[config.mk]
export PLATFORM = ihp-sg13g2
export DESIGN_NAME = mem_tg_afu_csr_flat
export DESIGN_NICKNAME = d
export VERILOG_FILES = /design/src/rtl/mem_tg_afu_csr_if.sv /design/src/rtl/mem_tg_afu_csr.sv /design/src/flat_wrapper.sv
export SDC_FILE = /design/constraint.sdc
export NUM_CORES = 1
export LEC_CHECK = 0
export ABC_AREA = 1
export BUFFER_PORTS_ARGS = -buffer_cell sg13g2_buf_2
export CAP_MARGIN = 20
export CORE_AREA = 25 25 248 251
export CTS_BUF_LIST = sg13g2_buf_2 sg13g2_buf_4 sg13g2_buf_8
export DETAILED_ROUTE_END_ITERATION = 10
export DIE_AREA = 0 0 273 276
export HOLD_SLACK_MARGIN = 0.12
export MAX_ROUTING_LAYER = Metal4
export PLACE_DENSITY = 0.56
export SETUP_SLACK_MARGIN = 0.1
export SLEW_MARGIN = 20
export SYNTH_ARGS = -nofsm -noshare
export SYNTH_HDL_FRONTEND = slang
export SYNTH_SLANG_ARGS = --single-unit
[constraint.sdc]
create_clock -name clk -period 2.3 [get_ports clk]
set_clock_uncertainty 0.1 [all_clocks]
set_input_delay 0.23 -clock clk [delete_from_list [all_inputs] [get_ports clk]]
set_output_delay 0.23 -clock clk [all_outputs]
set_load 0.05 [all_outputs]
[src/rtl/mem_tg_afu_csr_if.sv]
// Host MMIO bus (64-bit Avalon-MM style) between the AFU bridge and the TG CSR block.
interface mem_tg_afu_csr_if #(
    parameter int ADDR_W = 16
) ();
    logic [ADDR_W-1:0] address;
    logic              read;
    logic              write;
    logic [63:0]       writedata;
    logic [7:0]        byteenable;
    logic              waitrequest;
    logic [63:0]       readdata;
    logic              readdatavalid;

    modport master (
        output address, read, write, writedata, byteenable,
        input  waitrequest, readdata, readdatavalid
    );

    modport slave (
        input  address, read, write, writedata, byteenable,
        output waitrequest, readdata, readdatavalid
    );
endinterface

[src/rtl/mem_tg_afu_csr.sv]
// CSR responder for the memory traffic-generator AFU: ID registers, scratch,
// per-channel start/status tracking and an active-clocks perf counter.
module mem_tg_afu_csr #(
    parameter int          NUM_TG   = 4,
    parameter int          ADDR_W   = 16,
    parameter logic [63:0] AFU_DFH  = 64'h1000010000001000,
    parameter logic [63:0] AFU_ID_L = 64'hA3DC5B831F5CECBB,
    parameter logic [63:0] AFU_ID_H = 64'h4DADEA342C7848CB
) (
    input  logic              clk,
    input  logic              rst_n,
    mem_tg_afu_csr_if.slave   avmm,
    output logic [NUM_TG-1:0] tg_start,
    input  logic [NUM_TG-1:0] tg_test_complete,
    input  logic [NUM_TG-1:0] tg_pass,
    input  logic [NUM_TG-1:0] tg_fail
);

    typedef enum logic [1:0] {
        ST_IDLE  = 2'd0,
        ST_ARMED = 2'd1,
        ST_RUN   = 2'd2,
        ST_DONE  = 2'd3
    } tg_state_t;

    localparam int AW = ADDR_W - 3;
    localparam logic [AW-1:0] W_DFH    = AW'(32'd0);
    localparam logic [AW-1:0] W_ID_L   = AW'(32'd1);
    localparam logic [AW-1:0] W_ID_H   = AW'(32'd2);
    localparam logic [AW-1:0] W_SCR    = AW'(32'd5);
    localparam logic [AW-1:0] W_CTRL   = AW'(32'd6);
    localparam logic [AW-1:0] W_STAT   = AW'(32'd7);
    localparam logic [AW-1:0] W_CLOCKS = AW'(32'd10);

    function automatic logic [63:0] byte_merge(input logic [63:0] old_v,
                                               input logic [63:0] new_v,
                                               input logic [7:0]  be);
        logic [63:0] res;
        for (int b = 0; b < 8; b++) begin
            res[8*b +: 8] = be[b] ? new_v[8*b +: 8] : old_v[8*b +: 8];
        end
        return res;
    endfunction

    tg_state_t         state_r [NUM_TG];
    logic [NUM_TG-1:0] pass_r;
    logic [NUM_TG-1:0] fail_r;
    logic [NUM_TG-1:0] tg_start_r;
    logic              wait_r;
    logic              rdv_r;
    logic [63:0]       readdata_r;
    logic [63:0]       scratch_r;
    logic [63:0]       clocks_r;

    logic [AW-1:0]     word_s;
    logic              rd_acc_s;
    logic              wr_acc_s;
    logic [NUM_TG-1:0] start_req_s;
    logic [NUM_TG-1:0] active_s;
    logic [63:0]       stat_s;
    logic [63:0]       rd_mux_s;
    logic              unused_addr_s;

    assign word_s        = avmm.address[ADDR_W-1:3];
    assign unused_addr_s = ^avmm.address[2:0];
    // A read always wins over a simultaneous write.
    assign rd_acc_s      = avmm.read & ~wait_r;
    assign wr_acc_s      = avmm.write & ~avmm.read & ~wait_r;

    // Start requests: only idle or finished channels may be (re)launched.
    always_comb begin
        start_req_s = '0;
        active_s    = '0;
        for (int i = 0; i < NUM_TG; i++) begin
            active_s[i] = (state_r[i] == ST_ARMED) || (state_r[i] == ST_RUN);
            if (wr_acc_s && (word_s == W_CTRL) && avmm.writedata[i] &&
                avmm.byteenable[i/8] &&
                ((state_r[i] == ST_IDLE) || (state_r[i] == ST_DONE))) begin
                start_req_s[i] = 1'b1;
            end else begin
                start_req_s[i] = 1'b0;
            end
        end
    end

    // Status word and read-data mux.
    always_comb begin
        stat_s = 64'd0;
        for (int i = 0; i < NUM_TG; i++) begin
            stat_s[4*i +: 4] = {1'b0, fail_r[i], pass_r[i], active_s[i]};
        end
        case (word_s)
            W_DFH:    rd_mux_s = AFU_DFH;
            W_ID_L:   rd_mux_s = AFU_ID_L;
            W_ID_H:   rd_mux_s = AFU_ID_H;
            W_SCR:    rd_mux_s = scratch_r;
            W_STAT:   rd_mux_s = stat_s;
            W_CLOCKS: rd_mux_s = clocks_r;
            default:  rd_mux_s = 64'd0;
        endcase
    end

    // Bus handshake, read data, scratch and start pulse registers.
    always_ff @(posedge clk or negedge rst_n) begin
        if (!rst_n) begin
            wait_r     <= 1'b1;
            rdv_r      <= 1'b0;
            readdata_r <= 64'd0;
            scratch_r  <= 64'd0;
            tg_start_r <= '0;
        end else begin
            wait_r     <= rd_acc_s;
            rdv_r      <= rd_acc_s;
            tg_start_r <= start_req_s;
            if (rd_acc_s) begin
                readdata_r <= rd_mux_s;
            end
            if (wr_acc_s && (word_s == W_SCR)) begin
                scratch_r <= byte_merge(scratch_r, avmm.writedata, avmm.byteenable);
            end
        end
    end

    // Per-channel run FSM; ARMED waits for complete to drop so a stale
    // complete from the previous run is not mistaken for this one.
    always_ff @(posedge clk or negedge rst_n) begin
        if (!rst_n) begin
            for (int i = 0; i < NUM_TG; i++) begin
                state_r[i] <= ST_IDLE;
            end
            pass_r <= '0;
            fail_r <= '0;
        end else begin
            for (int i = 0; i < NUM_TG; i++) begin
                case (state_r[i])
                    ST_IDLE, ST_DONE: begin
                        if (start_req_s[i]) begin
                            state_r[i] <= ST_ARMED;
                            pass_r[i]  <= 1'b0;
                            fail_r[i]  <= 1'b0;
                        end
                    end
                    ST_ARMED: begin
                        if (!tg_test_complete[i]) begin
                            state_r[i] <= ST_RUN;
                        end
                    end
                    ST_RUN: begin
                        if (tg_test_complete[i]) begin
                            state_r[i] <= ST_DONE;
                            pass_r[i]  <= tg_pass[i];
                            fail_r[i]  <= tg_fail[i];
                        end
                    end
                    default: state_r[i] <= ST_IDLE;
                endcase
            end
        end
    end

    // Saturating active-clocks counter, restarted by a launch from all-idle.
    always_ff @(posedge clk or negedge rst_n) begin
        if (!rst_n) begin
            clocks_r <= 64'd0;
        end else if ((|start_req_s) && !(|active_s)) begin
            clocks_r <= 64'd0;
        end else if ((|active_s) && (clocks_r != {64{1'b1}})) begin
            clocks_r <= clocks_r + 64'd1;
        end
    end

    assign avmm.waitrequest   = wait_r;
    assign avmm.readdatavalid = rdv_r;
    assign avmm.readdata      = readdata_r;
    assign tg_start           = tg_start_r;

endmodule

[src/flat_wrapper.sv]
// flat-port wrapper written by rule: the top's interface ports become plain ports
module mem_tg_afu_csr_flat 
#(
    parameter int          NUM_TG   = 4,
    parameter int          ADDR_W   = 16,
    parameter logic [63:0] AFU_DFH  = 64'h1000010000001000,
    parameter logic [63:0] AFU_ID_L = 64'hA3DC5B831F5CECBB,
    parameter logic [63:0] AFU_ID_H = 64'h4DADEA342C7848CB
)
  (clk, rst_n, tg_start, tg_test_complete, tg_pass, tg_fail, avmm_address, avmm_read, avmm_write, avmm_writedata, avmm_byteenable, avmm_waitrequest, avmm_readdata, avmm_readdatavalid);
  mem_tg_afu_csr_if #(.ADDR_W(ADDR_W)) avmm_i ();
  input  logic clk;
  input  logic rst_n;
  output logic [NUM_TG-1:0] tg_start;
  input  logic [NUM_TG-1:0] tg_test_complete;
  input  logic [NUM_TG-1:0] tg_pass;
  input  logic [NUM_TG-1:0] tg_fail;
  input wire logic [$bits(avmm_i.address)-1:0] avmm_address;
  input wire logic [$bits(avmm_i.read)-1:0] avmm_read;
  input wire logic [$bits(avmm_i.write)-1:0] avmm_write;
  input wire logic [$bits(avmm_i.writedata)-1:0] avmm_writedata;
  input wire logic [$bits(avmm_i.byteenable)-1:0] avmm_byteenable;
  output wire logic [$bits(avmm_i.waitrequest)-1:0] avmm_waitrequest;
  output wire logic [$bits(avmm_i.readdata)-1:0] avmm_readdata;
  output wire logic [$bits(avmm_i.readdatavalid)-1:0] avmm_readdatavalid;
  assign avmm_i.address = avmm_address;
  assign avmm_i.read = avmm_read;
  assign avmm_i.write = avmm_write;
  assign avmm_i.writedata = avmm_writedata;
  assign avmm_i.byteenable = avmm_byteenable;
  assign avmm_waitrequest = avmm_i.waitrequest;
  assign avmm_readdata = avmm_i.readdata;
  assign avmm_readdatavalid = avmm_i.readdatavalid;
  mem_tg_afu_csr #(.NUM_TG(NUM_TG), .ADDR_W(ADDR_W), .AFU_DFH(AFU_DFH), .AFU_ID_L(AFU_ID_L), .AFU_ID_H(AFU_ID_H)) u_core (.clk(clk), .rst_n(rst_n), .avmm(avmm_i), .tg_start(tg_start), .tg_test_complete(tg_test_complete), .tg_pass(tg_pass), .tg_fail(tg_fail));
endmodule
Yosys cells after proc, flatten, opt, wreduce, memory -nomap -nowiden
Index checks and enable logic that the tools add are counted.
{"block": "classes", "n_bitwise": 5, "n_mux": 43, "n_reduce_logical": 57, "n_eq_ne": 31, "n_addsub": 1}
{"op": "$pmux W64 S6", "count": 1}
{"op": "$mux W64", "count": 2}
{"op": "$add A64 B1 Y64 const B", "count": 1}
{"op": "$ne A64 B64 Y1 const B", "count": 1}
{"op": "$eq A13 B3 Y1 const B", "count": 3}
{"op": "$mux W2", "count": 12}
{"op": "$pmux W2 S3", "count": 4}
{"op": "$reduce_and A3 Y1", "count": 8}
{"op": "$eq A2 B2 Y1 const B", "count": 8}
{"op": "$logic_and A1 B1 Y1", "count": 16}
{"op": "$mux W1", "count": 16}
{"op": "$ne A2 B2 Y1 const B", "count": 8}
{"op": "$pmux W1 S2", "count": 8}
{"op": "$reduce_and A2 Y1", "count": 8}
{"op": "$eq A13 B1 Y1 const B", "count": 1}
{"op": "$eq A13 B2 Y1 const B", "count": 1}
{"op": "$eq A13 B4 Y1 const B", "count": 1}
{"op": "$logic_not A13 Y1", "count": 1}
{"op": "$reduce_bool A2 Y1", "count": 5}
{"op": "$eq A2 B1 Y1 const B", "count": 4}
{"op": "$logic_not A2 Y1", "count": 4}
{"op": "$logic_or A1 B1 Y1", "count": 8}
{"op": "$ne A2 B1 Y1 const B", "count": 4}
{"op": "$reduce_or A2 Y1", "count": 4}
{"op": "other kinds (4)", "count": 8}
{"block": "totals", "word_cells": 162, "in_bits": 104, "ff_bits": 214, "out_inout_bits": 70}

Logic depth before layout (Yosys ltp)
Gate-level depths: netlist of run 1.
{"block": "depth", "depth_word": 11, "depth_mapped": 15, "ltp_nobuf": 15}

Worst setup path before layout of run 1
Ideal clock, no wire load.
{"block": "synth_path", "path_kind": "reg-to-reg", "startpoint": "register u_core.clocks_r[0]", "endpoint": "register u_core.clocks_r[60]", "path_slack_ns": 0.537, "setup_ns": 0.120, "required_time_ns": 2.080, "synth_period_minus_slack_ns": 1.763, "path_buffers": 3, "arrival_ns": 1.543, "stages_incl_launch_ff": 15, "path_cell_list": "dfrbpq_1 > nand3_1 > nor2_2 > nand3_1 > nor3_2 > nand4_1 > nor3_2 > nand3_1 > buf_4 > nand2_2 > buf_8 > nand2_2 > buf_8 > a21oi_1 > nor2_1"}
{"block": "synth_via", "elab_chain_cells": 3, "elab_cells_between_ends": 6, "cone_classes": "add/sub (1); eq/ne (1); mux (2); reduce/logical (2)"}
{"element": "from (decl)", "line_no": "mem_tg_afu_csr.sv:53", "text": "logic [63:0] clocks_r;"}
{"element": "from (signal assigned)", "line_no": "mem_tg_afu_csr.sv:168", "text": "clocks_r <= clocks_r + 64'd1;"}
{"element": "$add A64 B1 Y64 / $ne A64 B64 Y1 (equally long branches)", "line_no": "mem_tg_afu_csr.sv:168, mem_tg_afu_csr.sv:167"}
{"element": "$mux W64 / $logic_and A1 B1 Y1 (equally long branches)", "line_no": "mem_tg_afu_csr.sv:167", "text": "end else if ((|active_s) && (clocks_r != {64{1'b1}})) begin"}
{"element": "$mux W64 / $reduce_bool A2 Y1 (equally long branches)"}
Several ways; a longest one is shown, not always the timed one. The select of a mux whose other input is x is not followed.
A chain may end at the register's enable or synchronous reset.

Worst setup path after layout of run 1
{"block": "layout_path", "startpoint": "register u_core.clocks_r[0]", "endpoint": "register u_core.clocks_r[25]"}
Same word-level chain as after synthesis.

==> impl_metrics.csv, run 1 <==
group,metric,value,unit
timing,period_share,89.3,%
setup_path,r2r_cells,15,
synthesis,synth_cell_types,32,
placement,hpwlAfterDp,34600,µm
layout,final_cells,1410,
layout,fill_cells,2974,
layout,area_delta_synth_final,23.1,%
die,die_x,273,µm
timing,timing.fmax,0.487,GHz
die,dieArea,0.0753,mm²
grt,antenna_found_initial,0,
setup_path,crit_path_max_fanout,5,
timing,tightest_slew,542,ps
setup_path,cp_data_arrival_time,2100,ps
setup_path,worstReg2RegEnd,"u_core.clocks_r[25]",
route,drc_errors,0,
route,wl_per_cell,30.9,µm
grt,grt_pass1_vias,9175,
clock_network,clk_pin_slew,30,ps
clock_network,tritoncts,"done",
die,core-area,0.0496,mm²
layout,ff_latch_area,0.0105,mm²
die,die_height,276,µm
synthesis,yosys_warnings,1,
timing,setup_tns,0,ps
synthesis,synth_area,0.0182,mm²
die,start_util,36.8,%
power_and_ir_drop,vdd.ir_drop.worst,5.95,mV
setup_path,cp_slowest_stage_delay,210,ps
route,drt.antenna.violating_nets,0,
clock_network,root_buffer,"buf_8",
die,rows,59,
route,detailroute.via_count,8527,
clock_network,clkLatencyLatePin,270,ps
timing,slew_viol_final,0,
grt,grt_max_degree,9,
placement,portBuffers,170,
layout,nets,1514,
layout,multi_input_comb_area,0.00637,mm²
setup_path,path_cells,"nand3_1, buf_1, buf_1, nor3_2, nand2_2, nor2b_2, nand2_2, nor3_2, nand4_1, buf_2, inv_2, nand3b_1, nor3_2, nand3_1, a21oi_1",
clock_network,cts_made_buffers,32,
worst_hold_path,min-delay-path-class,"in2reg",
setup_path,crit_top_cell,"nor3_2",
setup_path,slowest_stage,"dfrbpq_2",
die,ios,174,
route,drt-total-wl,43600,µm
power_and_ir_drop,powerDensity,403,mW/mm²
synthesis,ys_ff_latch,214,
synthesis,ys_seq_area_share,57.5,%
setup_path,required,2350,ps
placement,place_congestion,0.620,
timing,rsz0062_at_grt,"no",
layout,final_common_cell,"dfrbpq_1",
synthesis,avgSynthCellArea,17.5,µm²
route,vias_per_cell,6.05,
clock_network,clock_path_buffers,3,
layout,mostFrequentLayoutCells,"212 x dfrbpq_1, 182 x buf_2, 150 x inv_1",
grt,grt_overflow_total,0,
power_and_ir_drop,leakagePower,1820,nW
timing,drv_fanout,0,
timing,setup_viol,0,
clock_network,clock_sinks,214,
grt,grt_pass1_wl,65300,µm
setup_path,critPathKind,"reg2reg",
setup_path,start_kind,"flip-flop",
route,firstDrtPassIters,5,
grt,grt.total_usage,10.3,%
status,outcome,"finished clean",
layout,drive_gt1_share,18.1,%
die,num_tap_cells,0,
setup_path,r2r_setup_slack,250,ps
timing,maxSlewHeadroom,78.4,%
setup_path,crit_path_start,"u_core.clocks_r[0]",
run,cap_violations,0,
layout,insertedDiodeCount,0,
placement,dp_cells,1284,
timing,finalHoldViolCount,0,
route,drt_iter0_drc,425,
setup_path,critPathCapture,"u_core.clocks_r[25]",
setup_path,r2r-start,"u_core.clocks_r[0]",
setup_path,crit_path_end_kind,"flip-flop",
synthesis,synth_flop_cell,"dfrbpq_1",
synthesis,synthesis.instances,1041,
synthesis,synth.net_count,1145,
timing,min_period,2050,ps
clock_network,htree_levels,2,
cell usage after synthesis (6+ instances only):
cell type / n / area [µm²]
nor3_2: 6 / 98.0
nor2_1: 109 / 791
a21oi_1: 56 / 508
nand2_1: 81 / 588
nor3_1: 43 / 390
nand3_1: 40 / 363
buf_1: 40 / 290
nor2b_1: 21 / 191
mux2_1: 62 / 1120
a22oi_1: 77 / 835
inv_1: 150 / 816
dfrbpq_1: 214 / 10500
nand4_1: 13 / 142
nand2b_1: 6 / 54.4
buf_8: 7 / 165
o21ai_1: 29 / 263
a221oi_1: 39 / 566
nand2_2: 7 / 76.2
worst min path at each step:
stage,from,endpoint,slack (ps),cells after the start
after floorplan,u_core.scratch_r[0],u_core.scratch_r[0],170,2
after global placement,u_core.avmm.readdata[53],u_core.avmm.readdata[53],180,2
after detailed placement,u_core.avmm.readdata[45],u_core.avmm.readdata[45],180,2
after CTS,avmm_address[3],u_core.tg_start[0],120,4
after global routing,avmm_address[3],u_core.tg_start[0],130,4
final,avmm_address[3],u_core.tg_start[0],150,4
critical path: cells and delay by family, from the launching register on:
| family | cells | cell delay, ps |
|---|---|---|
| simple gates | 10 | 1210 |
| buf+inv | 4 | 320 |
| flops | 1 | 210 |
| compound gates | 1 | 80 |
registers in the layout, indices dropped and copies added, names as in the netlist:
name and flops:
u_core.pass_r 4, u_core.fail_r 4, u_core.tg_start 4, u_core.scratch_r 64, u_core.avmm.waitrequest 1, u_core.clocks_r 64
u_core.state_r 8, u_core.avmm.readdata 64, u_core.avmm.readdatavalid 1
layout make-up:
type | count | area share (%)
Multi-Input combinational cell | 620 | 28.4
Clock inverter | 1 | 0.0324
Timing Repair Buffer | 387 | 17.5
Sequential cell | 214 | 46.8
Clock buffer | 33 | 3.47
Inverter | 155 | 3.80
power by group:
part / total (W) / switching [W] / internal (W)
Combinational: 0.00138 / 0.000861 / 0.000520
Sequential: 0.00568 / 0.000189 / 0.00549
Clock: 0.00199 / 0.000926 / 0.00106
per-layer routing:
metal / track usage (%) / vias to the layer above / wire length (µm) / share of wire (%)
Metal5: - / - / 0 / 0
Metal4: 0.0452 / 0 / 1030 / 2.4
Metal3: 12.4 / 127 / 19900 / 46
Metal2: 18.0 / 3932 / 22700 / 52
Metal1: - / 4468 / - / -
metrics by stage:
step                      instance area (µm²)  total power (W)  utilization [%]  worst slack (ps)  hold slack, ps
after floorplan                         18200          0.00653                -               537             169
after global placement                  20200          0.00697             40.8               207             181
after detailed placement                20200          0.00699             40.8               142             181
after CTS                               22300          0.00905             45.0               200             124
after global routing                    22400          0.00940             45.3              67.6             129
final                                   22400          0.00905             45.3               247             151
timing repair:
item | CTS | global route
hold endpoints to repair | 78 | 0
setup buffers | 0 | 11
hold buffers | 81 | 0
endpoints found under the setup margin | 0 | 38
gates resized for setup | 0 | 6
logic make-up after synthesis:
logic type	synth area share, %
and+or+nand+nor	16.5
DFF	57.5
buffers and inverters	7.55
AOI/OAI and AO/OA	12.2
muxes	6.17
Note: power is estimated with default switching activity, not from simulation.
==> run 2, diff against run 1 <==
- CELL_PAD_IN_SITES_DETAIL_PLACEMENT: unset -> 1
- CELL_PAD_IN_SITES_GLOBAL_PLACEMENT: unset -> 2
- PLACE_DENSITY: 0.56 -> 0.78
- SETUP_SLACK_MARGIN: 0.1 -> 0.5
==> impl_metrics.csv, run 2 (same netlist as run 1, synthesis figures left out) <==
group,metric,value,unit
run,cap_violations,0,
placement,dpl-instance-area,0.0202,mm²
setup_path,worstReg2RegEnd,"u_core.clocks_r[5]",
die,rows,59,
worst_hold_path,holdPathEnd,"u_core.tg_start[0]",
clock_network,htree_levels,2,
route,drt_iter0_drc,511,
timing,maxSlewHeadroom,81.7,%
die,start_util,36.8,%
timing,min_period,2290,ps
placement,portBuffers,170,
layout,final_common_cell,"dfrbpq_1",
route,detailroute.via_count,8937,
setup_path,crit_path_max_fanout,2,
grt,antenna_found_initial,0,
power_and_ir_drop,powerDensity,402,mW/mm²
route,drt-total-wl,49000,µm
timing,timing.fmax,0.437,GHz
timing,slew_viol_final,0,
placement,place_congestion,0.629,
layout,drive_gt1_share,26.8,%
timing,drv_fanout,0,
die,dieArea,0.0753,mm²
die,ios,174,
clock_network,clkLatencyLatePin,280,ps
die,core-area,0.0496,mm²
clock_network,root_buffer,"buf_8",
clock_network,tritoncts,"done",
worst_hold_path,min-delay-path-class,"in2reg",
setup_path,critPathKind,"reg2reg",
layout,fin_area,0.0238,mm²
timing,tightest_slew,458,ps
setup_path,r2r_setup_slack,10,ps
clock_network,cts_made_buffers,32,
route,firstDrtPassIters,4,
layout,area_delta_synth_final,30.7,%
route,drc_errors,0,
setup_path,crit_path_end_kind,"flip-flop",
timing,rsz0062_at_grt,"yes",
layout,nets,1578,
die,num_tap_cells,0,
setup_path,r2r-start,"u_core.clocks_r[0]",
status,outcome,"finished clean",
timing,period_share,99.5,%
power_and_ir_drop,total_power,0.00958,W
layout,mostFrequentLayoutCells,"209 x dfrbpq_1, 201 x buf_2, 149 x inv_1",
placement,hpwlAfterDp,36700,µm
setup_path,cp_data_arrival_time,2330,ps
layout,insertedDiodeCount,0,
route,wl_per_cell,33.2,µm
grt,grt_pass1_vias,9826,
grt,grt_overflow_total,0,
die,die_x,273,µm
timing,finalHoldViolCount,0,
grt,grt.total_usage,11.4,%
grt,grt_pass1_wl,72600,µm
die,die_height,276,µm
power_and_ir_drop,leakagePower,1650,nW
timing,setup_viol,0,
route,vias_per_cell,6.06,
clock_network,clk_pin_slew,30,ps
route,drt.antenna.violating_nets,0,
worst_hold_path,min_from,"avmm_address[3]",
power_and_ir_drop,vdd.ir_drop.worst,5.46,mV
clock_network,clock_sinks,214,
setup_path,start_kind,"flip-flop",
setup_path,required,2340,ps
grt,grt_max_degree,9,
setup_path,r2r_cells,24,
clock_network,clock_path_buffers,3,
worst_hold_path,hold_depth,4,
run 2: layer usage:
layer   wire length [µm]  global-route usage, %
Metal4               800                  0.141
Metal3             22200                   13.8
Metal2             26000                   19.8
Metal5                 0                      -
run 2: layout make-up:
| class | count | area [µm²] |
|---|---|---|
| inverter | 155 | 885 |
| sequential | 214 | 10500 |
| timing repair buffer | 451 | 4820 |
| clock buffer | 33 | 778 |
| fill | 3264 | 25700 |
| multi-input combinational | 620 | 6830 |
| clock inverter | 2 | 10.9 |
run 2: through the flow:
stage | hold slack (ps) | cells | setup slack, ps | util (%) | setup TNS (ps)
global placement | 179 | 1280 | 197 | 40.8 | 0
floorplan | 169 | 1041 | 537 | - | 0
finish | 139 | 1475 | 10.5 | 48.1 | 0
detailed placement | 182 | 1280 | 155 | 40.8 | 0
global route | 134 | 1475 | -146 | 48.1 | -275
CTS | 122 | 1450 | 358 | 46.8 | 0
run 2: timing repair:
item | 4_1_cts | 5_1_grt
gates resized for setup | 88 | 76
hold buffers | 81 | 0
pin swaps | 41 | 39
endpoints found under the hold margin | 79 | 0
setup buffers | 54 | 25
endpoints found under the setup margin | 64 | 65
run 2: worst max path at each step:
stage                           to               start  slack, ps  cells past startpoint
4_1_cts        u_core.clocks_r[45]  u_core.clocks_r[2]        360                     15
5_1_grt         u_core.clocks_r[5]  u_core.clocks_r[0]       -150                     24
2_1_floorplan  u_core.clocks_r[60]  u_core.clocks_r[0]        540                     14
6_report        u_core.clocks_r[5]  u_core.clocks_r[0]         10                     24
3_3_place_gp   u_core.clocks_r[31]     avmm_address[7]        200                     14
3_5_place_dp   u_core.clocks_r[31]     avmm_address[7]        150                     14
run 2: worst max-delay path: stages, from the launching register on:
cell	delay (ps)
dfrbpq_2	200
nand3_1	160
nor2_2	90
buf_1	90
buf_1	70
buf_1	70
buf_1	70
buf_2	70
buf_1	70
buf_1	80
buf_1	80
buf_1	70
buf_2	80
buf_8	70
buf_1	70
buf_1	60
buf_1	70
buf_1	70
buf_2	90
buf_8	70
buf_8	60
buf_8	60
nor2b_2	110
nor2_1	60
nor3_2	80
run 2: where the power goes:
part	switching (W)	internal, W
clock network	0.000926	0.00106
registers	0.000199	0.00550
logic	0.00105	0.000852
==> run 3, diff against run 2 <==
- CELL_PAD_IN_SITES_DETAIL_PLACEMENT: 1 -> 0
- CELL_PAD_IN_SITES_GLOBAL_PLACEMENT: 2 -> 1
- CORE_AREA: 25 25 248 251 -> 25 25 226 229
- DIE_AREA: 0 0 273 276 -> 0 0 251 254
- PLACE_DENSITY: 0.78 -> 0.81
==> impl_metrics.csv, run 3 (same netlist as run 1, synthesis figures left out) <==
group,metric,value,unit
status,outcome,"finished clean",
route,drt-total-wl,44200,µm
setup_path,r2r_cells,24,
route,metal3_wirelength,20000,µm
route,wl_per_cell,29.7,µm
setup_path,crit_path_max_fanout,2,
setup_path,start_kind,"flip-flop",
placement,place_congestion,0.676,
power_and_ir_drop,total_power,0.00966,W
timing,setup_ws,141,ps
worst_hold_path,min-delay-path-class,"in2async",
timing,min_period,2160,ps
die,die_height,254,µm
timing,period_share,93.9,%
placement,portBuffers,170,
layout,ff_latch_area,0.0105,mm²
setup_path,crit_path_end_kind,"flip-flop",
layout,insertedDiodeCount,0,
route,firstDrtPassIters,4,
grt,grt_overflow_total,0,
layout,area_delta_synth_final,31.2,%
route,drt_iter0_drc,485,
grt,grt_pass1_wl,66000,µm
setup_path,required,2340,ps
route,drt-metal2-wl,22800,µm
die,start_util,45.5,%
grt,grt.total_usage,12.2,%
power_and_ir_drop,powerDensity,404,mW/mm²
grt,antenna_found_initial,0,
power_and_ir_drop,p_comb_share,20.8,%
clock_network,clkLatencyLatePin,270,ps
route,vias_per_cell,6.05,
timing,setup_tns,0,ps
grt,grt_max_degree,9,
layout,drive_gt1_share,25.3,%
timing,finalHoldViolCount,0,
die,rows,53,
run,cap_violations,0,
placement,dp_slack,104,ps
clock_network,root_buffer,"buf_8",
route,route.metal4.wl,1330,µm
clock_network,tritoncts,"done",
power_and_ir_drop,vdd.ir_drop.worst,8.04,mV
power_and_ir_drop,p_int,0.00752,W
power_and_ir_drop,p_switching,0.00213,W
timing,tightest_slew,332,ps
placement,hpwlAfterDp,33000,µm
clock_network,clock_sinks,214,
power_and_ir_drop,switching_share,22.1,%
timing,drv_fanout,0,
layout,final_cells,1489,
power_and_ir_drop,pwr-share-clk,20.4,%
layout,mostFrequentLayoutCells,"209 x dfrbpq_1, 196 x buf_2, 169 x buf_1",
setup_path,critPathKind,"reg2reg",
clock_network,clk_pin_slew,40,ps
layout,multi_input_comb_area,0.00679,mm²
clock_network,clock_path_buffers,3,
clock_network,htree_levels,2,
clock_network,cts_made_buffers,32,
placement,dp_cells,1266,
layout,fill_cells,2051,
layout,final_common_cell,"dfrbpq_1",
timing,setup_viol,0,
timing,slew_viol_final,0,
route,detailroute.via_count,9010,
timing,timing.fmax,0.463,GHz
power_and_ir_drop,pwr-share-seq,58.8,%
route,drc_errors,0,
die,dieArea,0.0638,mm²
route,drt.antenna.violating_nets,0,
timing,rsz0062_at_grt,"yes",
power_and_ir_drop,leakagePower,1190,nW
timing,maxSlewHeadroom,86.8,%
die,num_tap_cells,0,
grt,grt_pass1_vias,9415,
die,ios,174,
die,core-area,0.0401,mm²
setup_path,cp_data_arrival_time,2200,ps
layout,nets,1593,
die,die_x,251,µm
-- run 3: what timing repair did --
action | CTS | global route
endpoints found under the hold margin | 79 | 0
hold buffers | 81 | 0
pin swaps | 32 | 43
gates resized for setup | 68 | 80
cloned | 0 | 0
endpoints found under the setup margin | 64 | 85
setup buffers | 92 | 16
-- run 3: routing by layer --
metal / global-route usage [%] / part of all wire [%] / vias to the layer above
Metal3: 14.4 / 45 / 198
Metal4: 0.188 / 3.0 / 0
Metal5: - / 0 / -
Metal1: - / - / 4635
Metal2: 21.5 / 52 / 4177
-- run 3: path summary, 6_finish.rpt --
check | from | endpoint | slack [ps]
worst max-delay path | u_core.clocks_r[0] | u_core.clocks_r[5] | 140
worst min-delay path | rst_n | u_core.scratch_r[60] | 140
worst max register to register | u_core.clocks_r[0] | u_core.clocks_r[5] | 140
worst min register to register | u_core.avmm.readdata[47] | u_core.avmm.readdata[47] | 190
max in group asynchronous | rst_n | u_core.clocks_r[15] | 1250
min in group clk | avmm_address[3] | u_core.tg_start[0] | 140
-- run 3: layout make-up --
type / instances / share of cell area, %
Sequential cell: 214 / 43.9
Timing Repair Buffer: 466 / 20.8
Clock buffer: 33 / 3.25
Multi-Input combinational cell: 620 / 28.4
Inverter: 155 / 3.70
Clock inverter: 1 / 0.0303
-- run 3: per-stage QoR --
step           cell area (µm²)  hold slack [ps]  util (%)
6_report                 23900              137      59.6
5_1_grt                  23900              126      59.6
4_1_cts                  23300              125      58.0
3_5_place_dp             20100              182      50.1
3_3_place_gp             20100              179      50.1
2_1_floorplan            18200              169         -
-- run 3: worst max-delay path, stage by stage, from the launching register on --
cell and delay [ps]:
dfrbpq_2 190, nand3_1 120, nor2_2 70, buf_1 80, buf_1 70, buf_1 60
buf_1 60, buf_1 70, buf_1 80, buf_2 80, buf_2 70, buf_2 70
buf_1 70, buf_1 70, buf_1 70, buf_2 70, buf_1 60, buf_1 70
buf_1 80, buf_2 80, buf_2 70, buf_1 60, nor2b_2 110, nor2_2 40
nor3_2 60
-- run 3: power groups by stage --
stage	Combinational [W]	Sequential [W]	Clock (W)
finish	0.00201	0.00568	0.00197
global route	0.00216	0.00571	0.00211
CTS	0.00169	0.00568	0.00197
detailed placement	0.00123	0.00573	0
global placement	0.00121	0.00572	0
floorplan	0.000654	0.00588	0
